[src/rtl/hazard_ctrl_if.sv]
// Pipeline <-> hazard unit signal bundle.
//   master : pipeline side; drives stage register addresses/qualifiers, receives
//            forwarding selects, stall/flush controls and mult/div status.
//   slave  : hazard unit side (hazard_ctrl).
interface hazard_ctrl_if #(
  parameter int unsigned RF_ADDR_WIDTH = 5
);
  // Decode-stage sources
  logic [RF_ADDR_WIDTH-1:0] i_RsD;
  logic [RF_ADDR_WIDTH-1:0] i_RtD;
  // Execute-stage sources and destination
  logic [RF_ADDR_WIDTH-1:0] i_RsE;
  logic [RF_ADDR_WIDTH-1:0] i_RtE;
  logic [RF_ADDR_WIDTH-1:0] i_WriteRegE;
  // Memory / writeback destinations
  logic [RF_ADDR_WIDTH-1:0] i_WriteRegM;
  logic [RF_ADDR_WIDTH-1:0] i_WriteRegW;
  // Write / load qualifiers
  logic i_RegWriteE;
  logic i_RegWriteM;
  logic i_RegWriteW;
  logic i_MemtoRegE;
  logic i_MemtoRegM;
  // Decode-stage control flow
  logic i_BranchD;
  logic i_JumpRegD;
  logic i_PCSrcD;
  // Mult/div
  logic i_MDStartE;
  logic i_MDUseD;
  // Outputs
  logic       o_ForwardAD;
  logic       o_ForwardBD;
  logic [1:0] o_ForwardAE;
  logic [1:0] o_ForwardBE;
  logic       o_StallF;
  logic       o_StallD;
  logic       o_FlushD;
  logic       o_FlushE;
  logic       o_MDBusy;
  logic       o_MDDone;

  modport master (
    output i_RsD, i_RtD, i_RsE, i_RtE, i_WriteRegE, i_WriteRegM, i_WriteRegW,
    output i_RegWriteE, i_RegWriteM, i_RegWriteW, i_MemtoRegE, i_MemtoRegM,
    output i_BranchD, i_JumpRegD, i_PCSrcD, i_MDStartE, i_MDUseD,
    input  o_ForwardAD, o_ForwardBD, o_ForwardAE, o_ForwardBE,
    input  o_StallF, o_StallD, o_FlushD, o_FlushE, o_MDBusy, o_MDDone
  );

  modport slave (
    input  i_RsD, i_RtD, i_RsE, i_RtE, i_WriteRegE, i_WriteRegM, i_WriteRegW,
    input  i_RegWriteE, i_RegWriteM, i_RegWriteW, i_MemtoRegE, i_MemtoRegM,
    input  i_BranchD, i_JumpRegD, i_PCSrcD, i_MDStartE, i_MDUseD,
    output o_ForwardAD, o_ForwardBD, o_ForwardAE, o_ForwardBE,
    output o_StallF, o_StallD, o_FlushD, o_FlushE, o_MDBusy, o_MDDone
  );
endinterface

[src/rtl/hazard_ctrl.sv]
// Hazard unit for a 5-stage pipeline: operand forwarding (decode comparator and
// ALU), load-use / branch / mult-div stalls, decode flush on redirect, and a
// busy/done tracker for a fixed-latency multiply/divide unit.
// Ports:
//   i_CLK : clock, rising edge
//   i_RST : synchronous active-high reset; forces all outputs low while high
//   hz    : hazard_ctrl_if slave modport (pipeline inputs, control outputs)
module hazard_ctrl #(
  parameter int unsigned RF_ADDR_WIDTH = 5,
  parameter int unsigned MD_LATENCY    = 32  // legal 2..255
) (
  input  logic          i_CLK,
  input  logic          i_RST,
  hazard_ctrl_if.slave  hz
);

  localparam logic [RF_ADDR_WIDTH-1:0] RegZero = '0;
  localparam logic [7:0] CntLoad = 8'(MD_LATENCY - 1);

  typedef enum logic [1:0] {StIdle, StBusy, StDone} md_state_e;

  md_state_e  state_q, state_d;
  logic [7:0] cnt_q, cnt_d;

  logic       md_busy, md_done;
  logic       fwd_ad, fwd_bd;
  logic [1:0] fwd_ae, fwd_be;
  logic       lwstall, brstall, mdstall, stall;

  // ---------------------------------------------------------------------------
  // Mult/div FSM: state register
  // ---------------------------------------------------------------------------
  always_ff @(posedge i_CLK) begin
    if (i_RST) begin
      state_q <= StIdle;
      cnt_q   <= '0;
    end else begin
      state_q <= state_d;
      cnt_q   <= cnt_d;
    end
  end

  // Next state. A start seen while busy is dropped: the unit is not restartable.
  always_comb begin
    state_d = state_q;
    cnt_d   = cnt_q;
    unique case (state_q)
      StIdle: begin
        if (hz.i_MDStartE) begin
          state_d = StBusy;
          cnt_d   = CntLoad;
        end
      end
      StBusy: begin
        if (cnt_q == 8'd0) begin
          state_d = StDone;
        end else begin
          cnt_d = cnt_q - 8'd1;
        end
      end
      StDone: begin
        if (hz.i_MDStartE) begin
          state_d = StBusy;
          cnt_d   = CntLoad;
        end else begin
          state_d = StIdle;
        end
      end
      default: begin
        state_d = StIdle;
        cnt_d   = '0;
      end
    endcase
  end

  // Outputs decoded purely from the registered state.
  always_comb begin
    md_busy = 1'b0;
    md_done = 1'b0;
    unique case (state_q)
      StBusy:  md_busy = 1'b1;
      StDone:  md_done = 1'b1;
      default: ;
    endcase
  end

  // ---------------------------------------------------------------------------
  // Forwarding
  // ---------------------------------------------------------------------------
  always_comb begin
    fwd_ad = (hz.i_RsD != RegZero) && (hz.i_RsD == hz.i_WriteRegM) && hz.i_RegWriteM;
    fwd_bd = (hz.i_RtD != RegZero) && (hz.i_RtD == hz.i_WriteRegM) && hz.i_RegWriteM;

    // Memory stage holds the younger result, so it wins over writeback.
    if ((hz.i_RsE != RegZero) && (hz.i_RsE == hz.i_WriteRegM) && hz.i_RegWriteM) begin
      fwd_ae = 2'b10;
    end else if ((hz.i_RsE != RegZero) && (hz.i_RsE == hz.i_WriteRegW) && hz.i_RegWriteW) begin
      fwd_ae = 2'b01;
    end else begin
      fwd_ae = 2'b00;
    end

    if ((hz.i_RtE != RegZero) && (hz.i_RtE == hz.i_WriteRegM) && hz.i_RegWriteM) begin
      fwd_be = 2'b10;
    end else if ((hz.i_RtE != RegZero) && (hz.i_RtE == hz.i_WriteRegW) && hz.i_RegWriteW) begin
      fwd_be = 2'b01;
    end else begin
      fwd_be = 2'b00;
    end
  end

  // ---------------------------------------------------------------------------
  // Stalls
  // ---------------------------------------------------------------------------
  always_comb begin
    lwstall = hz.i_MemtoRegE && ((hz.i_RtE == hz.i_RsD) || (hz.i_RtE == hz.i_RtD));

    // Branches compare Rs and Rt in decode; jr only reads Rs.
    brstall = (hz.i_BranchD || hz.i_JumpRegD) &&
              ((hz.i_RegWriteE && (hz.i_WriteRegE != RegZero) &&
                ((hz.i_WriteRegE == hz.i_RsD) ||
                 (hz.i_BranchD && (hz.i_WriteRegE == hz.i_RtD)))) ||
               (hz.i_MemtoRegM && (hz.i_WriteRegM != RegZero) &&
                ((hz.i_WriteRegM == hz.i_RsD) ||
                 (hz.i_BranchD && (hz.i_WriteRegM == hz.i_RtD)))));

    // A start in E counts as busy so back-to-back HI/LO users also wait.
    mdstall = hz.i_MDUseD && (md_busy || hz.i_MDStartE);

    stall = lwstall || brstall || mdstall;
  end

  // ---------------------------------------------------------------------------
  // Output drive; everything held low during reset.
  // ---------------------------------------------------------------------------
  always_comb begin
    hz.o_ForwardAD = ~i_RST & fwd_ad;
    hz.o_ForwardBD = ~i_RST & fwd_bd;
    hz.o_ForwardAE = i_RST ? 2'b00 : fwd_ae;
    hz.o_ForwardBE = i_RST ? 2'b00 : fwd_be;
    hz.o_StallF    = ~i_RST & stall;
    hz.o_StallD    = ~i_RST & stall;
    hz.o_FlushE    = ~i_RST & stall;
    // Redirect is only honoured once the decode instruction actually advances.
    hz.o_FlushD    = ~i_RST & hz.i_PCSrcD & ~stall;
    hz.o_MDBusy    = ~i_RST & md_busy;
    hz.o_MDDone    = ~i_RST & md_done;
  end

endmodule

[src/flat_wrapper.sv]
// flat-port wrapper written by rule: the top's interface ports become plain ports
module hazard_ctrl_flat 
#(
  parameter int unsigned RF_ADDR_WIDTH = 5,
  parameter int unsigned MD_LATENCY    = 32                 
)
  (i_CLK, i_RST, hz_i_RsD, hz_i_RtD, hz_i_RsE, hz_i_RtE, hz_i_WriteRegE, hz_i_WriteRegM, hz_i_WriteRegW, hz_i_RegWriteE, hz_i_RegWriteM, hz_i_RegWriteW, hz_i_MemtoRegE, hz_i_MemtoRegM, hz_i_BranchD, hz_i_JumpRegD, hz_i_PCSrcD, hz_i_MDStartE, hz_i_MDUseD, hz_o_ForwardAD, hz_o_ForwardBD, hz_o_ForwardAE, hz_o_ForwardBE, hz_o_StallF, hz_o_StallD, hz_o_FlushD, hz_o_FlushE, hz_o_MDBusy, hz_o_MDDone);
  hazard_ctrl_if #(.RF_ADDR_WIDTH(RF_ADDR_WIDTH)) hz_i ();
  input  logic i_CLK;
  input  logic i_RST;
  input wire logic [$bits(hz_i.i_RsD)-1:0] hz_i_RsD;
  input wire logic [$bits(hz_i.i_RtD)-1:0] hz_i_RtD;
  input wire logic [$bits(hz_i.i_RsE)-1:0] hz_i_RsE;
  input wire logic [$bits(hz_i.i_RtE)-1:0] hz_i_RtE;
  input wire logic [$bits(hz_i.i_WriteRegE)-1:0] hz_i_WriteRegE;
  input wire logic [$bits(hz_i.i_WriteRegM)-1:0] hz_i_WriteRegM;
  input wire logic [$bits(hz_i.i_WriteRegW)-1:0] hz_i_WriteRegW;
  input wire logic [$bits(hz_i.i_RegWriteE)-1:0] hz_i_RegWriteE;
  input wire logic [$bits(hz_i.i_RegWriteM)-1:0] hz_i_RegWriteM;
  input wire logic [$bits(hz_i.i_RegWriteW)-1:0] hz_i_RegWriteW;
  input wire logic [$bits(hz_i.i_MemtoRegE)-1:0] hz_i_MemtoRegE;
  input wire logic [$bits(hz_i.i_MemtoRegM)-1:0] hz_i_MemtoRegM;
  input wire logic [$bits(hz_i.i_BranchD)-1:0] hz_i_BranchD;
  input wire logic [$bits(hz_i.i_JumpRegD)-1:0] hz_i_JumpRegD;
  input wire logic [$bits(hz_i.i_PCSrcD)-1:0] hz_i_PCSrcD;
  input wire logic [$bits(hz_i.i_MDStartE)-1:0] hz_i_MDStartE;
  input wire logic [$bits(hz_i.i_MDUseD)-1:0] hz_i_MDUseD;
  output wire logic [$bits(hz_i.o_ForwardAD)-1:0] hz_o_ForwardAD;
  output wire logic [$bits(hz_i.o_ForwardBD)-1:0] hz_o_ForwardBD;
  output wire logic [$bits(hz_i.o_ForwardAE)-1:0] hz_o_ForwardAE;
  output wire logic [$bits(hz_i.o_ForwardBE)-1:0] hz_o_ForwardBE;
  output wire logic [$bits(hz_i.o_StallF)-1:0] hz_o_StallF;
  output wire logic [$bits(hz_i.o_StallD)-1:0] hz_o_StallD;
  output wire logic [$bits(hz_i.o_FlushD)-1:0] hz_o_FlushD;
  output wire logic [$bits(hz_i.o_FlushE)-1:0] hz_o_FlushE;
  output wire logic [$bits(hz_i.o_MDBusy)-1:0] hz_o_MDBusy;
  output wire logic [$bits(hz_i.o_MDDone)-1:0] hz_o_MDDone;
  assign hz_i.i_RsD = hz_i_RsD;
  assign hz_i.i_RtD = hz_i_RtD;
  assign hz_i.i_RsE = hz_i_RsE;
  assign hz_i.i_RtE = hz_i_RtE;
  assign hz_i.i_WriteRegE = hz_i_WriteRegE;
  assign hz_i.i_WriteRegM = hz_i_WriteRegM;
  assign hz_i.i_WriteRegW = hz_i_WriteRegW;
  assign hz_i.i_RegWriteE = hz_i_RegWriteE;
  assign hz_i.i_RegWriteM = hz_i_RegWriteM;
  assign hz_i.i_RegWriteW = hz_i_RegWriteW;
  assign hz_i.i_MemtoRegE = hz_i_MemtoRegE;
  assign hz_i.i_MemtoRegM = hz_i_MemtoRegM;
  assign hz_i.i_BranchD = hz_i_BranchD;
  assign hz_i.i_JumpRegD = hz_i_JumpRegD;
  assign hz_i.i_PCSrcD = hz_i_PCSrcD;
  assign hz_i.i_MDStartE = hz_i_MDStartE;
  assign hz_i.i_MDUseD = hz_i_MDUseD;
  assign hz_o_ForwardAD = hz_i.o_ForwardAD;
  assign hz_o_ForwardBD = hz_i.o_ForwardBD;
  assign hz_o_ForwardAE = hz_i.o_ForwardAE;
  assign hz_o_ForwardBE = hz_i.o_ForwardBE;
  assign hz_o_StallF = hz_i.o_StallF;
  assign hz_o_StallD = hz_i.o_StallD;
  assign hz_o_FlushD = hz_i.o_FlushD;
  assign hz_o_FlushE = hz_i.o_FlushE;
  assign hz_o_MDBusy = hz_i.o_MDBusy;
  assign hz_o_MDDone = hz_i.o_MDDone;
  hazard_ctrl #(.RF_ADDR_WIDTH(RF_ADDR_WIDTH), .MD_LATENCY(MD_LATENCY)) u_core (.i_CLK(i_CLK), .i_RST(i_RST), .hz(hz_i));
endmodule
[config.mk]
export PLATFORM = ihp-sg13g2
export DESIGN_NAME = hazard_ctrl_flat
export DESIGN_NICKNAME = d
export VERILOG_FILES = /design/src/rtl/hazard_ctrl_if.sv /design/src/rtl/hazard_ctrl.sv /design/src/flat_wrapper.sv
export SDC_FILE = /design/constraint.sdc
export NUM_CORES = 1
export LEC_CHECK = 0
export BUFFER_PORTS_ARGS = -buffer_cell sg13g2_buf_2
export CAP_MARGIN = 20
export CORE_MARGIN = 25
export CORE_UTILIZATION = 56
export CTS_BUF_LIST = sg13g2_buf_8
export DETAILED_ROUTE_END_ITERATION = 8
export GPL_TIMING_DRIVEN = 0
export PLACE_DENSITY_LB_ADDON = 0.12
export REMOVE_ABC_BUFFERS = 1
export SLEW_MARGIN = 40
export SYNTH_ARGS = -nofsm -noshare
export SYNTH_HDL_FRONTEND = slang
export SYNTH_SLANG_ARGS = --single-unit
[constraint.sdc]
create_clock -name i_CLK -period 3.6 [get_ports i_CLK]
set_clock_uncertainty 0.1 [all_clocks]
set_input_delay 0.72 -clock i_CLK [delete_from_list [all_inputs] [get_ports i_CLK]]
set_output_delay 0.72 -clock i_CLK [all_outputs]
set_load 0.03 [all_outputs]
-- Yosys cells after proc, flatten, opt, wreduce, memory -nomap -nowiden
Index checks and enable logic that the tools add are counted.
- flip-flop bits (word level): 10
- bits of input ports: 47
- word-level logic and storage cells: 85
- $add $sub $neg: 1
- equal/unequal tests: 18
- mux-type cells: 15
- bitwise gates (word level): 9
- reduce and logical (&&, ||, !) cells: 40
- operators with widths (operator ; number):
    5-bit == test ; 12
    5-bit nonzero test ; 6
    1-bit logical AND ; 21
    8-bit 2-to-1 mux ; 2
    8-bit one-hot mux with 2 select lines ; 1
    2-bit 2-to-1 mux ; 6
    8-bit zero test ; 1
    1-bit logical OR ; 8
    8-bit by 1-bit subtractor with 8-bit output (second input constant) ; 1
    1-bit bitwise AND ; 7
    2-bit one-hot mux with 3 select lines ; 1
    1-bit 2-to-1 mux ; 5
    2-bit by 1-bit inequality test with 1-bit output (second input constant) ; 2
    2-bit inequality test (second input constant) ; 2
    2-bit AND reduction ; 2
    2-bit by 1-bit == test with 1-bit output (second input constant) ; 1
    2-bit == test (second input constant) ; 1
    2-bit zero test ; 1
    1-bit inverter ; 2
    2-bit OR reduction ; 1

-- Depth between registers and ports, before layout
Gate-level depths: netlist of run 1.
- depth after elaboration: 10
- gate-level depth with buffers: 8
- mapped depth without buffers: 6

-- Least setup slack after synthesis of run 1
Ideal clock, no wire load.
- path kind: input port to output port
- start point: in hz_i_RtD[2]
- end point: out hz_o_StallD
- data arrival time: 1.738 ns
- required time: 2.780 ns
- slack: 1.042 ns
- stages on the path: 7
- cells stage by stage: xor2_1 > nor4_1 > nand3_1 > a221oi_1 > nor4_1 > nor2_1 > buf_1
- word-level cells in the longest chain between the ends: 9
- elaborated cells on any way between the ends: 16
- classes of those cells: eq/ne: 3; bitwise: 1; reduce/logical: 12
- RTL lines (item ; RTL line ; source):
    start: declaration ; flat_wrapper.sv:12 ; input wire logic [$bits(hz_i.i_RtD)-1:0] hz_i_RtD;
    5-bit == test (on tied branches) ; hazard_ctrl.sv:122, hazard_ctrl.sv:125 ;
    1-bit logical AND (on tied branches) ; hazard_ctrl.sv:122, hazard_ctrl.sv:125 ;
    1-bit logical OR (on tied branches) ; hazard_ctrl.sv:121, hazard_ctrl.sv:124 ;
    1-bit logical AND (on tied branches) ; hazard_ctrl.sv:120, hazard_ctrl.sv:123 ;
    1-bit logical OR ; hazard_ctrl.sv:122 ; (hz.i_BranchD && (hz.i_WriteRegE == hz.i_RtD)))) ||
    1-bit logical AND ; hazard_ctrl.sv:119 ; brstall = (hz.i_BranchD || hz.i_JumpRegD) &&
    1-bit logical OR * (2 in series) ; hazard_ctrl.sv:130 ; stall = lwstall || brstall || mdstall;
    1-bit bitwise AND * ; -- ;
    end: declaration ; flat_wrapper.sv:33 ; output wire logic [$bits(hz_i.o_StallD)-1:0] hz_o_StallD;
Mark *: on every way between the ends. The rest lies on a longest branch, timed or not.

-- Final worst setup path of run 1
- start point: in hz_i_WriteRegM[1]
- end point: out hz_o_StallF
- word-level cells in the longest chain between the ends: 9
- elaborated cells on any way between the ends: 12
- classes of those cells: eq/ne: 2; bitwise: 1; reduce/logical: 9
- RTL lines (item ; RTL line ; source):
    start: declaration ; flat_wrapper.sv:16 ; input wire logic [$bits(hz_i.i_WriteRegM)-1:0] hz_i_WriteRegM;
    5-bit == test ; hazard_ctrl.sv:125 ; (hz.i_BranchD && (hz.i_WriteRegM == hz.i_RtD)))));
    1-bit logical AND ; hazard_ctrl.sv:125 ;
    1-bit logical OR ; hazard_ctrl.sv:124 ; ((hz.i_WriteRegM == hz.i_RsD) ||
    1-bit logical AND * ; hazard_ctrl.sv:123 ; (hz.i_MemtoRegM && (hz.i_WriteRegM != RegZero) &&
    1-bit logical OR * ; hazard_ctrl.sv:122 ;
    1-bit logical AND * ; hazard_ctrl.sv:119 ;
    1-bit logical OR * (2 in series) ; hazard_ctrl.sv:130 ;
    1-bit bitwise AND * ; hazard_ctrl.sv:141 ; hz.o_StallF = ~i_RST & stall;
    end: declaration ; flat_wrapper.sv:32 ; output wire logic [$bits(hz_i.o_StallF)-1:0] hz_o_StallF;
Marks and branches as above.

==> results_dict.tcl, run 1 <==
set metrics [dict create \
    inserted_clock_buffers 3 \
    drt-pass1-iter-count 4 \
    antenna_found_initial 0 \
    fp-row-count 16 \
    hold_viol 0 \
    crit_required_ns 2.78 \
    metal4_wirelength_um 323 \
    cp_top_family "simple AND/OR/NAND/NOR gates" \
    num_vias 1479 \
    layout_cell_share_with_drive_strength_beyond_1_pct 26.3 \
    setup_repair_after_global_routing_missed_its_margin "false" \
    clk-insertion-delay-late_ns 0.12 \
    area_share_of_the_largest_cell_type_after_synthesis_pct 21.4 \
    synth_largest_area_cell "sg13g2_dfrbpq_1" \
    synthesis.yosys.warnings 1 \
    synth.lib_cells_used.distinct 27 \
    area_delta_synth_final_pct 27.6 \
    worst_path_largest_cell_delay_ns 0.19 \
    synth-seq-area-share_pct 21.4 \
    grt_pass1_vias 1454 \
    h-tree-depth 1 \
    design.die.area_mm2 0.0130 \
    cp_max_fo 5 \
    worstSetupStartpointType "primary input" \
    ys.flop_type "sg13g2_dfrbpq_1" \
    syn_area_mm2 0.00229 \
    metal2_length_mm 3.45 \
    maximum_number_of_pins_on_one_net_before_global_route_repair 9 \
    final_nets 289 \
    tightestPinTransition_ns 0.217 \
    postSynthAreaPerCell_um2 13.2 \
    clock-sinks 10 \
    ff_latch_area_um2 490 \
    die_w_um 114 \
    clock_tree_from_tritoncts "built" \
    p_per_area_mw_per_mm2 124 \
    final_max_slew_viol_count 0 \
    drt-wirelength-per-cell_um 26.3 \
    cts.hold.buffers_added 0 \
    avgViaCountPerCell 6.16 \
    cts_post_setup_buffers_inserted 0 \
    metal3_wirelength_mm 2.54 \
    placeableCoreArea_mm2 0.00383 \
    max_freq_ghz 0.391 \
    placement.io_buffers 58 \
    status "complete, no violations" \
    root_buffer "sg13g2_buf_8" \
    cts.repair.resized 0 \
    fillers 189 \
    dpl.hpwl_mm 5.45 \
    route.antenna.remaining_nets 0 \
    cell_total_after_placement 237 \
    critPathBufInv 2 \
    finalCoreUtilization_pct 76.1 \
    timing.final.crit_share_pct 71.0 \
    total_leakage_power_nw 74.2 \
    crit_path_cell_chain "buf_2 > xnor2_1 > nand3_1 > or4_1 > a221oi_1 > nor4_1 > nor2_1 > buf_2" \
    timing.critical_path.slowest_stage_cell "sg13g2_or4_1" \
    timing.final.crit_period_ns 2.56 \
    arrival_ns 1.74 \
    max_fanout_violation_count 0 \
    grt_pass1_wl_mm 9.55 \
    place_congestion 0.537 \
    setup-violations-final 0 \
    multi_input_area_mm2 0.00168 \
    vdd.ir_drop.worst_v 0.000654 \
    synth_area_leaders "sg13g2_dfrbpq_1 21%, sg13g2_xnor2_1 19%, sg13g2_xor2_1 13%" \
    cpMostUsedCell "sg13g2_buf_2" \
    detail_route.drc_violations 0 \
    reg2reg_slack_ns 2.16 \
    netlist_instances 173 \
    total_wire_length_mm 6.32 \
    cts-root-to-sink-buffers 2 \
    layout.cells.non_filler 240 \
    num_antenna_cells 0 \
    die_h_um 114 \
    fin_setup_tns_ns 0 \
    number_of_well_taps 0 \
    clock_slew_at_reported_path_ffs_ns 0.02 \
    setup.worst_path.class "in -> out" \
    endpoint_type_of_the_worst_setup_path "output pin" \
    min-delay-path-class "reg -> reg" \
    drt-initial-drc-count 81 \
    max_cap_viol_count 0 \
    start_util_pct 59.7 \
    globalRouteTotalUtil_pct 6.77 \
    ys_ff_latch 10 \
    io-pin-count 59 \
    max_slew_margin_pct 91.4 \
    gr-total-overflow 0 \
]
## worst register-to-register path, stage delays in order, from the launching register on
cell and delay, ns:
sg13g2_dfrbpq_1 0.22, sg13g2_or4_1 0.31, sg13g2_nor4_2 0.18, sg13g2_and2_2 0.17, sg13g2_or3_1 0.10, sg13g2_o21ai_1 0.08, sg13g2_a221oi_1 0.13
## cell usage after synthesis, drive strengths merged, types with 2 or more instances
master   n
a21o     2
a21oi   10
a221oi   4
and2     3
buf      6
dfrbpq  10
inv     10
nand2    7
nand2b   2
nand3    5
nand4    5
nor2     9
nor2b    8
nor3    10
nor4    13
o21ai    9
or3      2
or4      5
xnor2   30
xor2    20
## stage by stage
stage / hold WS (ns) / cell area [µm²] / worst slack, ns / total power [mW]
after floorplan: 0.182 / 2300 / 0.937 / 0.225
after global routing: 0.252 / 2920 / 0.969 / 0.379
after CTS: 0.227 / 2920 / 1.04 / 0.363
final: 0.220 / 2920 / 1.04 / 0.363
after global placement: 0.208 / 2830 / 1.08 / 0.267
after detailed placement: 0.220 / 2850 / 1.05 / 0.274
## cell type report
type                    instances  share of cell area, %
repair buffers                 61                   18.8
tie cells                      10                   2.49
flip-flops and latches         10                   16.8
clock buffers                   3                   2.43
inverters                      10                   1.87
multi-input cells             146                   57.6
## metal layers
layer   track usage [%]  up-vias  part of all wire, %
Metal5                0        -                 0.13
Metal1                -      737                    -
Metal4            0.822        2                  5.1
Metal2             18.2      682                   55
Metal3             9.27       58                   40
## state kept, by name, summed over array words and instances, names as in the netlist
register	cells
u_core.cnt_q	8
u_core.state_q	2
## layout by cell type (no fill, tap or decap)
cell,count
sg13g2_a21o_1,2
sg13g2_a21oi_1,10
sg13g2_a221oi_1,4
sg13g2_a22oi_1,1
sg13g2_and2_1,2
sg13g2_and2_2,1
sg13g2_and3_1,1
sg13g2_buf_1,3
sg13g2_buf_2,58
sg13g2_buf_8,3
sg13g2_dfrbpq_1,10
sg13g2_inv_1,10
sg13g2_nand2_1,7
sg13g2_nand2b_1,2
sg13g2_nand3_1,5
sg13g2_nand4_1,5
sg13g2_nor2_1,9
sg13g2_nor2b_1,8
sg13g2_nor3_1,10
sg13g2_nor4_1,12
sg13g2_nor4_2,1
sg13g2_o21ai_1,9
sg13g2_or3_1,2
sg13g2_or4_1,5
sg13g2_tiehi,10
sg13g2_xnor2_1,30
sg13g2_xor2_1,20
## worst paths after layout
path	start	endpoint	depth (start not counted)
setup / recovery	hz_i_WriteRegM[1]	hz_o_StallF	8
hold / removal	u_core.cnt_q[7]$_SDFFE_PP0P_	u_core.cnt_q[6]$_SDFFE_PP0P_	2
setup reg to reg	u_core.cnt_q[0]$_SDFFE_PP0P_	u_core.cnt_q[2]$_SDFFE_PP0P_	6
hold reg to reg	u_core.cnt_q[7]$_SDFFE_PP0P_	u_core.cnt_q[6]$_SDFFE_PP0P_	2
## cell families (layout without fill, tap and decap cells)
family	Yosys count	in the layout	synth area share, %
DFF	10	10	21.4
and+or+nand+nor	70	70	30.2
xor gates and xnor gates	50	50	31.7
buffers and inverters	16	74	4.68
AOI/OAI and AO/OA	26	26	11.7
other	1	10	0.317
## power breakdown
part           switching (mW)  internal, mW
registers             0.00574         0.160
clock network          0.0271        0.0612
logic                  0.0593        0.0496
(Power assumes the default switching activity.)
==> run 2: changes to the inputs <==
- ABC_AREA: unset -> 1
- CORE_UTILIZATION: 56 -> 48
- clock period: 3.6 -> 2.2 ns (I/O delays scaled with it)
==> results_dict.tcl, run 2 <==
set metrics [dict create \
    area_delta_synth_final_pct 26.1 \
    ys.flop_type "sg13g2_dfrbpq_1" \
    p_per_area_mw_per_mm2 205 \
    cts.hold.buffers_added 0 \
    max_cap_viol_count 0 \
    synth.lib_cells_used.distinct 27 \
    drt-initial-drc-count 132 \
    synth.cells.most_frequent "36 x sg13g2_inv_1, 35 x sg13g2_nand2_1, 26 x sg13g2_nor2_1, 20 x sg13g2_xnor2_1, 13 x sg13g2_nor3_1" \
    num_vias 1566 \
    min-delay-path-class "reg -> reg" \
    largestRegisters "u_core.cnt_q (8), u_core.state_q (2)" \
    max_freq_ghz 0.526 \
    gr-total-overflow 0 \
    placeableCoreArea_mm2 0.00483 \
    synth_simple_gate_area_share_pct 38.6 \
    io-pin-count 59 \
    rr_endpoint "u_core.cnt_q[6]$_SDFFE_PP0P_" \
    grt_pass1_vias 1583 \
    timing.final.crit_period_ns 1.90 \
    setup-violations-final 0 \
    largest_reg_flops 8 \
    cts_post_setup_buffers_inserted 0 \
    arrival_ns 1.36 \
    finalInstanceArea_mm2 0.00313 \
    number_of_well_taps 0 \
    clock-sinks 10 \
    dpl.hpwl_mm 5.47 \
    max_slew_margin_pct 90.0 \
    tightestPinTransition_ns 0.250 \
    place_congestion 0.525 \
    total_wire_length_mm 6.34 \
    synth_compound_gate_area_share_pct 13.9 \
    num_antenna_cells 0 \
    post_synth_xor_area_fraction_pct 18.1 \
    layout_commonest_cell "sg13g2_buf_2" \
    min_delay_worst_endpoint "u_core.state_q[1]$_SDFFE_PP0P_" \
    final_max_slew_viol_count 0 \
    drt-wirelength-per-cell_um 21.2 \
    highest_count_cells_in_the_layout_ignoring_fill_and_taps "58 x sg13g2_buf_2, 36 x sg13g2_inv_1, 35 x sg13g2_nand2_1" \
    timing.final.crit_share_pct 86.4 \
    synth-seq-area-share_pct 19.7 \
    finalCoreUtilization_pct 64.8 \
    die_h_um 122 \
    worst_hold_startpoint "u_core.cnt_q[7]$_SDFFE_PP0P_" \
    largest_register "u_core.cnt_q" \
    die_w_um 122 \
    crit_required_ns 1.66 \
    final_nets 348 \
    clk-insertion-delay-late_ns 0.12 \
    worstRegToRegCells 10 \
    globalRouteTotalUtil_pct 5.91 \
    worstSetupStartpointType "primary input" \
    grt_pass1_wl_mm 9.78 \
    status "complete, no violations" \
    total_leakage_power_nw 115 \
    area_share_of_the_largest_cell_type_after_synthesis_pct 19.7 \
    start_util_pct 51.4 \
    placement.io_buffers 58 \
    reg2reg_slack_ns 0.77 \
    hold_depth 1 \
    vdd.ir_drop.worst_v 0.00220 \
    synth_area_leaders "sg13g2_dfrbpq_1 20%, sg13g2_xnor2_1 12%, sg13g2_nand2_1 10%" \
    inserted_clock_buffers 3 \
    layout_cell_share_with_drive_strength_beyond_1_pct 22.7 \
    fp-row-count 18 \
    max_fanout_violation_count 0 \
    yosys.cell_count.top_type "sg13g2_inv_1" \
    postSynthAreaPerCell_um2 10.8 \
    combinational_family_with_the_most_area_after_synthesis "simple AND/OR/NAND/NOR gates" \
    route.antenna.remaining_nets 0 \
    cp_max_fo 5 \
    design.die.area_mm2 0.0149 \
    metal4_wirelength_um 86 \
    h-tree-depth 1 \
    hold_viol 0 \
    critical_path.reg2reg.startpoint "u_core.cnt_q[0]$_SDFFE_PP0P_" \
    setup_repair_after_global_routing_missed_its_margin "false" \
    setup.worst_path.class "in -> out" \
    antenna_found_initial 0 \
    metal2_length_mm 3.17 \
    placed_cell_area_mm2 0.00306 \
    drt-pass1-iter-count 4 \
    clock_slew_at_reported_path_ffs_ns 0.03 \
    endpoint_type_of_the_worst_setup_path "output pin" \
    avgViaCountPerCell 5.24 \
    cts-root-to-sink-buffers 2 \
    detail_route.drc_violations 0 \
    clock_tree_from_tritoncts "built" \
    maximum_number_of_pins_on_one_net_before_global_route_repair 9 \
    netlist_instances 230 \
    cts.repair.resized 0 \
    root_buffer "sg13g2_buf_8" \
    metal3_wirelength_mm 3.08 \
    muxShareOfSynthArea_pct 0 \
    synth_largest_area_cell "sg13g2_dfrbpq_1" \
    synthesis.yosys.warnings 1 \
    syn_area_mm2 0.00248 \
    fin_setup_tns_ns 0 \
    ys_ff_latch 10 \
]
run 2: cell families after synthesis:
kind of cell,count (synthesis)
simple gates,113
buf+inv,40
compound gates,35
xor+xnor,31
flops,10
other cells,1
run 2: critical path, cell delays in order:
cell            delay, ns
sg13g2_buf_2         0.09
sg13g2_inv_1         0.07
sg13g2_nand2_1       0.04
sg13g2_o21ai_1       0.05
sg13g2_nor2_1        0.07
sg13g2_nand3_1       0.12
sg13g2_nand2_1       0.06
sg13g2_nand2_1       0.05
sg13g2_nand2_1       0.04
sg13g2_nand2_1       0.06
sg13g2_a21oi_1       0.12
sg13g2_buf_2         0.16
run 2: final cells by class:
cell class / count / area, µm²
multi-input combinational: 179 / 1750
fill: 304 / 1700
timing repair buffer: 60 / 541
sequential: 10 / 490
inverter: 37 / 203
tie: 10 / 72.6
clock buffer: 3 / 70.8
run 2: per-stage QoR:
step	setup WS, ns	std cells	total power, mW	hold WS (ns)
floorplan	0.208	236	0.413	0.160
global placement	0.315	294	0.489	0.170
detailed placement	0.295	296	0.494	0.178
CTS	0.291	299	0.645	0.185
global route	0.170	299	0.678	0.210
finish	0.299	299	0.641	0.186
run 2: where the power goes:
group	internal (mW)	total [mW]	switching [mW]
logic	0.0897	0.210	0.120
registers	0.273	0.285	0.0116
clock network	0.100	0.147	0.0464
total	0.463	0.641	0.178
run 2: worst max-delay path by stage:
stage / startpoint / endpoint / slack (ns) / cells after the start
6_report: hz_i_WriteRegM[3] / hz_o_StallF / 0.30 / 12
4_1_cts: hz_i_WriteRegM[3] / hz_o_FlushE / 0.29 / 12
3_5_place_dp: hz_i_WriteRegM[3] / hz_o_FlushE / 0.30 / 12
5_1_grt: hz_i_RtE[4] / hz_o_StallF / 0.17 / 10
2_1_floorplan: hz_i_WriteRegM[0] / hz_o_FlushE / 0.21 / 9
3_3_place_gp: hz_i_WriteRegM[3] / hz_o_StallF / 0.31 / 12
run 2: routing by layer:
metal	up-vias	global-route usage (%)	part of all wire, %
Metal1	882	-	-
Metal2	666	13.9	50
Metal3	18	10.2	49
Metal4	0	0	1.4
Metal5	-	0	0
==> run 3: changes to the inputs <==
- ABC_AREA: 1 -> unset
- CORE_MARGIN: 25 -> 22
- CORE_UTILIZATION: 48 -> 47
==> results_dict.tcl, run 3 (synthesis gave the netlist of run 1 again) <==
set metrics [dict create \
    status "complete, no violations" \
    drt-pass1-iter-count 4 \
    setup_repair_after_global_routing_missed_its_margin "false" \
    num_vias 1443 \
    number_of_well_taps 0 \
    clock-sinks 10 \
    timing.critical_path.slowest_stage_cell "sg13g2_nor4_1" \
    clock_slew_at_reported_path_ffs_ns 0.03 \
    root_buffer "sg13g2_buf_8" \
    placed_cell_area_mm2 0.00285 \
    rr_endpoint "u_core.cnt_q[2]$_SDFFE_PP0P_" \
    route.antenna.remaining_nets 0 \
    worstRegToRegCells 6 \
    layout_cell_share_with_drive_strength_beyond_1_pct 26.3 \
    finalInstanceArea_mm2 0.00292 \
    timing.final.crit_share_pct 90.8 \
    detail_route.drc_violations 0 \
    gr-total-overflow 0 \
    grt_pass1_vias 1460 \
    layout_commonest_cell "sg13g2_buf_2" \
    clk-insertion-delay-late_ns 0.12 \
    reg2reg_slack_ns 0.78 \
    max_cap_viol_count 0 \
    place_congestion 0.521 \
    cts.repair.resized 0 \
    largest_register "u_core.cnt_q" \
    endpoint_type_of_the_worst_setup_path "output pin" \
    dpl.hpwl_mm 5.20 \
    max_fanout_violation_count 0 \
    fin_setup_tns_ns 0 \
    start_util_pct 48.3 \
    hold_viol 0 \
    cp_max_fo 4 \
    placeableCoreArea_mm2 0.00474 \
    highest_count_cells_in_the_layout_ignoring_fill_and_taps "58 x sg13g2_buf_2, 30 x sg13g2_xnor2_1, 20 x sg13g2_xor2_1" \
    crit_path_cell_chain "buf_2 > xor2_1 > nor4_1 > nand3_1 > a221oi_1 > nor4_1 > nor2_1 > buf_2" \
    largest_reg_flops 8 \
    design.die.area_mm2 0.0129 \
    inserted_clock_buffers 3 \
    max_slew_margin_pct 91.8 \
    worst_path_largest_cell_delay_ns 0.17 \
    num_antenna_cells 0 \
    setup.worst_path.class "in -> out" \
    timing.final.crit_period_ns 2.00 \
    total_wire_length_mm 6.12 \
    io-pin-count 59 \
    maximum_number_of_pins_on_one_net_before_global_route_repair 9 \
    cts-root-to-sink-buffers 2 \
    h-tree-depth 1 \
    worstSetupStartpointType "primary input" \
    p_per_area_mw_per_mm2 204 \
    largestRegisters "u_core.cnt_q (8), u_core.state_q (2)" \
    max_freq_ghz 0.500 \
    total_leakage_power_nw 127 \
    setup-violations-final 0 \
    worst_hold_slack_ns 0.216 \
    tightestPinTransition_ns 0.204 \
    drt-initial-drc-count 71 \
    antenna_found_initial 0 \
    clock_tree_from_tritoncts "built" \
    worst_setup_path_startpoint "hz_i_RtD[3]" \
    drt-wirelength-per-cell_um 25.5 \
    final_max_slew_viol_count 0 \
    crit_required_ns 1.66 \
    fp-row-count 18 \
    grt_pass1_wl_mm 9.24 \
    vdd.ir_drop.worst_v 0.000564 \
    critical_path.reg2reg.startpoint "u_core.cnt_q[0]$_SDFFE_PP0P_" \
    final_nets 289 \
    crit_path_end "hz_o_StallF" \
    cts_post_setup_buffers_inserted 0 \
    area_delta_synth_final_pct 27.6 \
    hold_depth 2 \
    cts.hold.buffers_added 0 \
    die_h_um 114 \
    avgViaCountPerCell 6.01 \
    die_w_um 114 \
    placement.io_buffers 58 \
    globalRouteTotalUtil_pct 6.61 \
    min-delay-path-class "reg -> reg" \
    arrival_ns 1.46 \
]
## run 3: how the worst min path moves through the flow
stage / startpoint / end / slack [ns]
3_3_place_gp: u_core.cnt_q[7]$_SDFFE_PP0P_ / u_core.cnt_q[7]$_SDFFE_PP0P_ / 0.21
6_report: u_core.cnt_q[3]$_SDFFE_PP0P_ / u_core.cnt_q[3]$_SDFFE_PP0P_ / 0.22
3_5_place_dp: u_core.cnt_q[3]$_SDFFE_PP0P_ / u_core.cnt_q[3]$_SDFFE_PP0P_ / 0.21
2_1_floorplan: u_core.cnt_q[3]$_SDFFE_PP0P_ / u_core.cnt_q[3]$_SDFFE_PP0P_ / 0.18
4_1_cts: u_core.cnt_q[3]$_SDFFE_PP0P_ / u_core.cnt_q[3]$_SDFFE_PP0P_ / 0.22
5_1_grt: u_core.cnt_q[7]$_SDFFE_PP0P_ / u_core.cnt_q[7]$_SDFFE_PP0P_ / 0.24
## run 3: layout make-up
type,instances,area [µm²]
Multi-Input combinational cell,146,1680
Tie cell,10,72.6
Inverter,10,54.4
Sequential cell,10,490
Clock buffer,3,70.8
Fill cell,272,1820
Timing Repair Buffer,61,548
## run 3: critical path: cells and delay by family
family	cells	cell delay, ns
and+or+nand+nor	4	0.49
AOI/OAI and AO/OA	1	0.17
buffers and inverters	2	0.24
xor gates and xnor gates	1	0.11
## run 3: per-layer routing
| layer | part of all wire [%] | track usage [%] | vias up | routed length [µm] |
|---|---|---|---|---|
| Metal5 | 0 | 0 | - | 0 |
| Metal1 | - | - | 741 | - |
| Metal4 | 4.3 | 0.308 | 0 | 260 |
| Metal2 | 55 | 18.3 | 656 | 3370 |
| Metal3 | 41 | 9.12 | 46 | 2490 |
## run 3: stage by stage
stage          power (mW)  setup WS (ns)  utilization (%)  instances
2_1_floorplan       0.369         0.0973                -        176
3_3_place_gp        0.439          0.232             59.7        234
3_5_place_dp        0.448          0.208             60.1        237
4_1_cts             0.598          0.204             61.6        240
5_1_grt             0.622          0.105             61.6        240
6_report            0.595          0.201             61.6        240
## run 3: report_power, final
part	total (mW)	internal, mW	switching, mW
Sequential	0.271	0.262	0.00933
Combinational	0.177	0.0812	0.0954
Clock	0.147	0.100	0.0467
Total	0.595	0.444	0.151
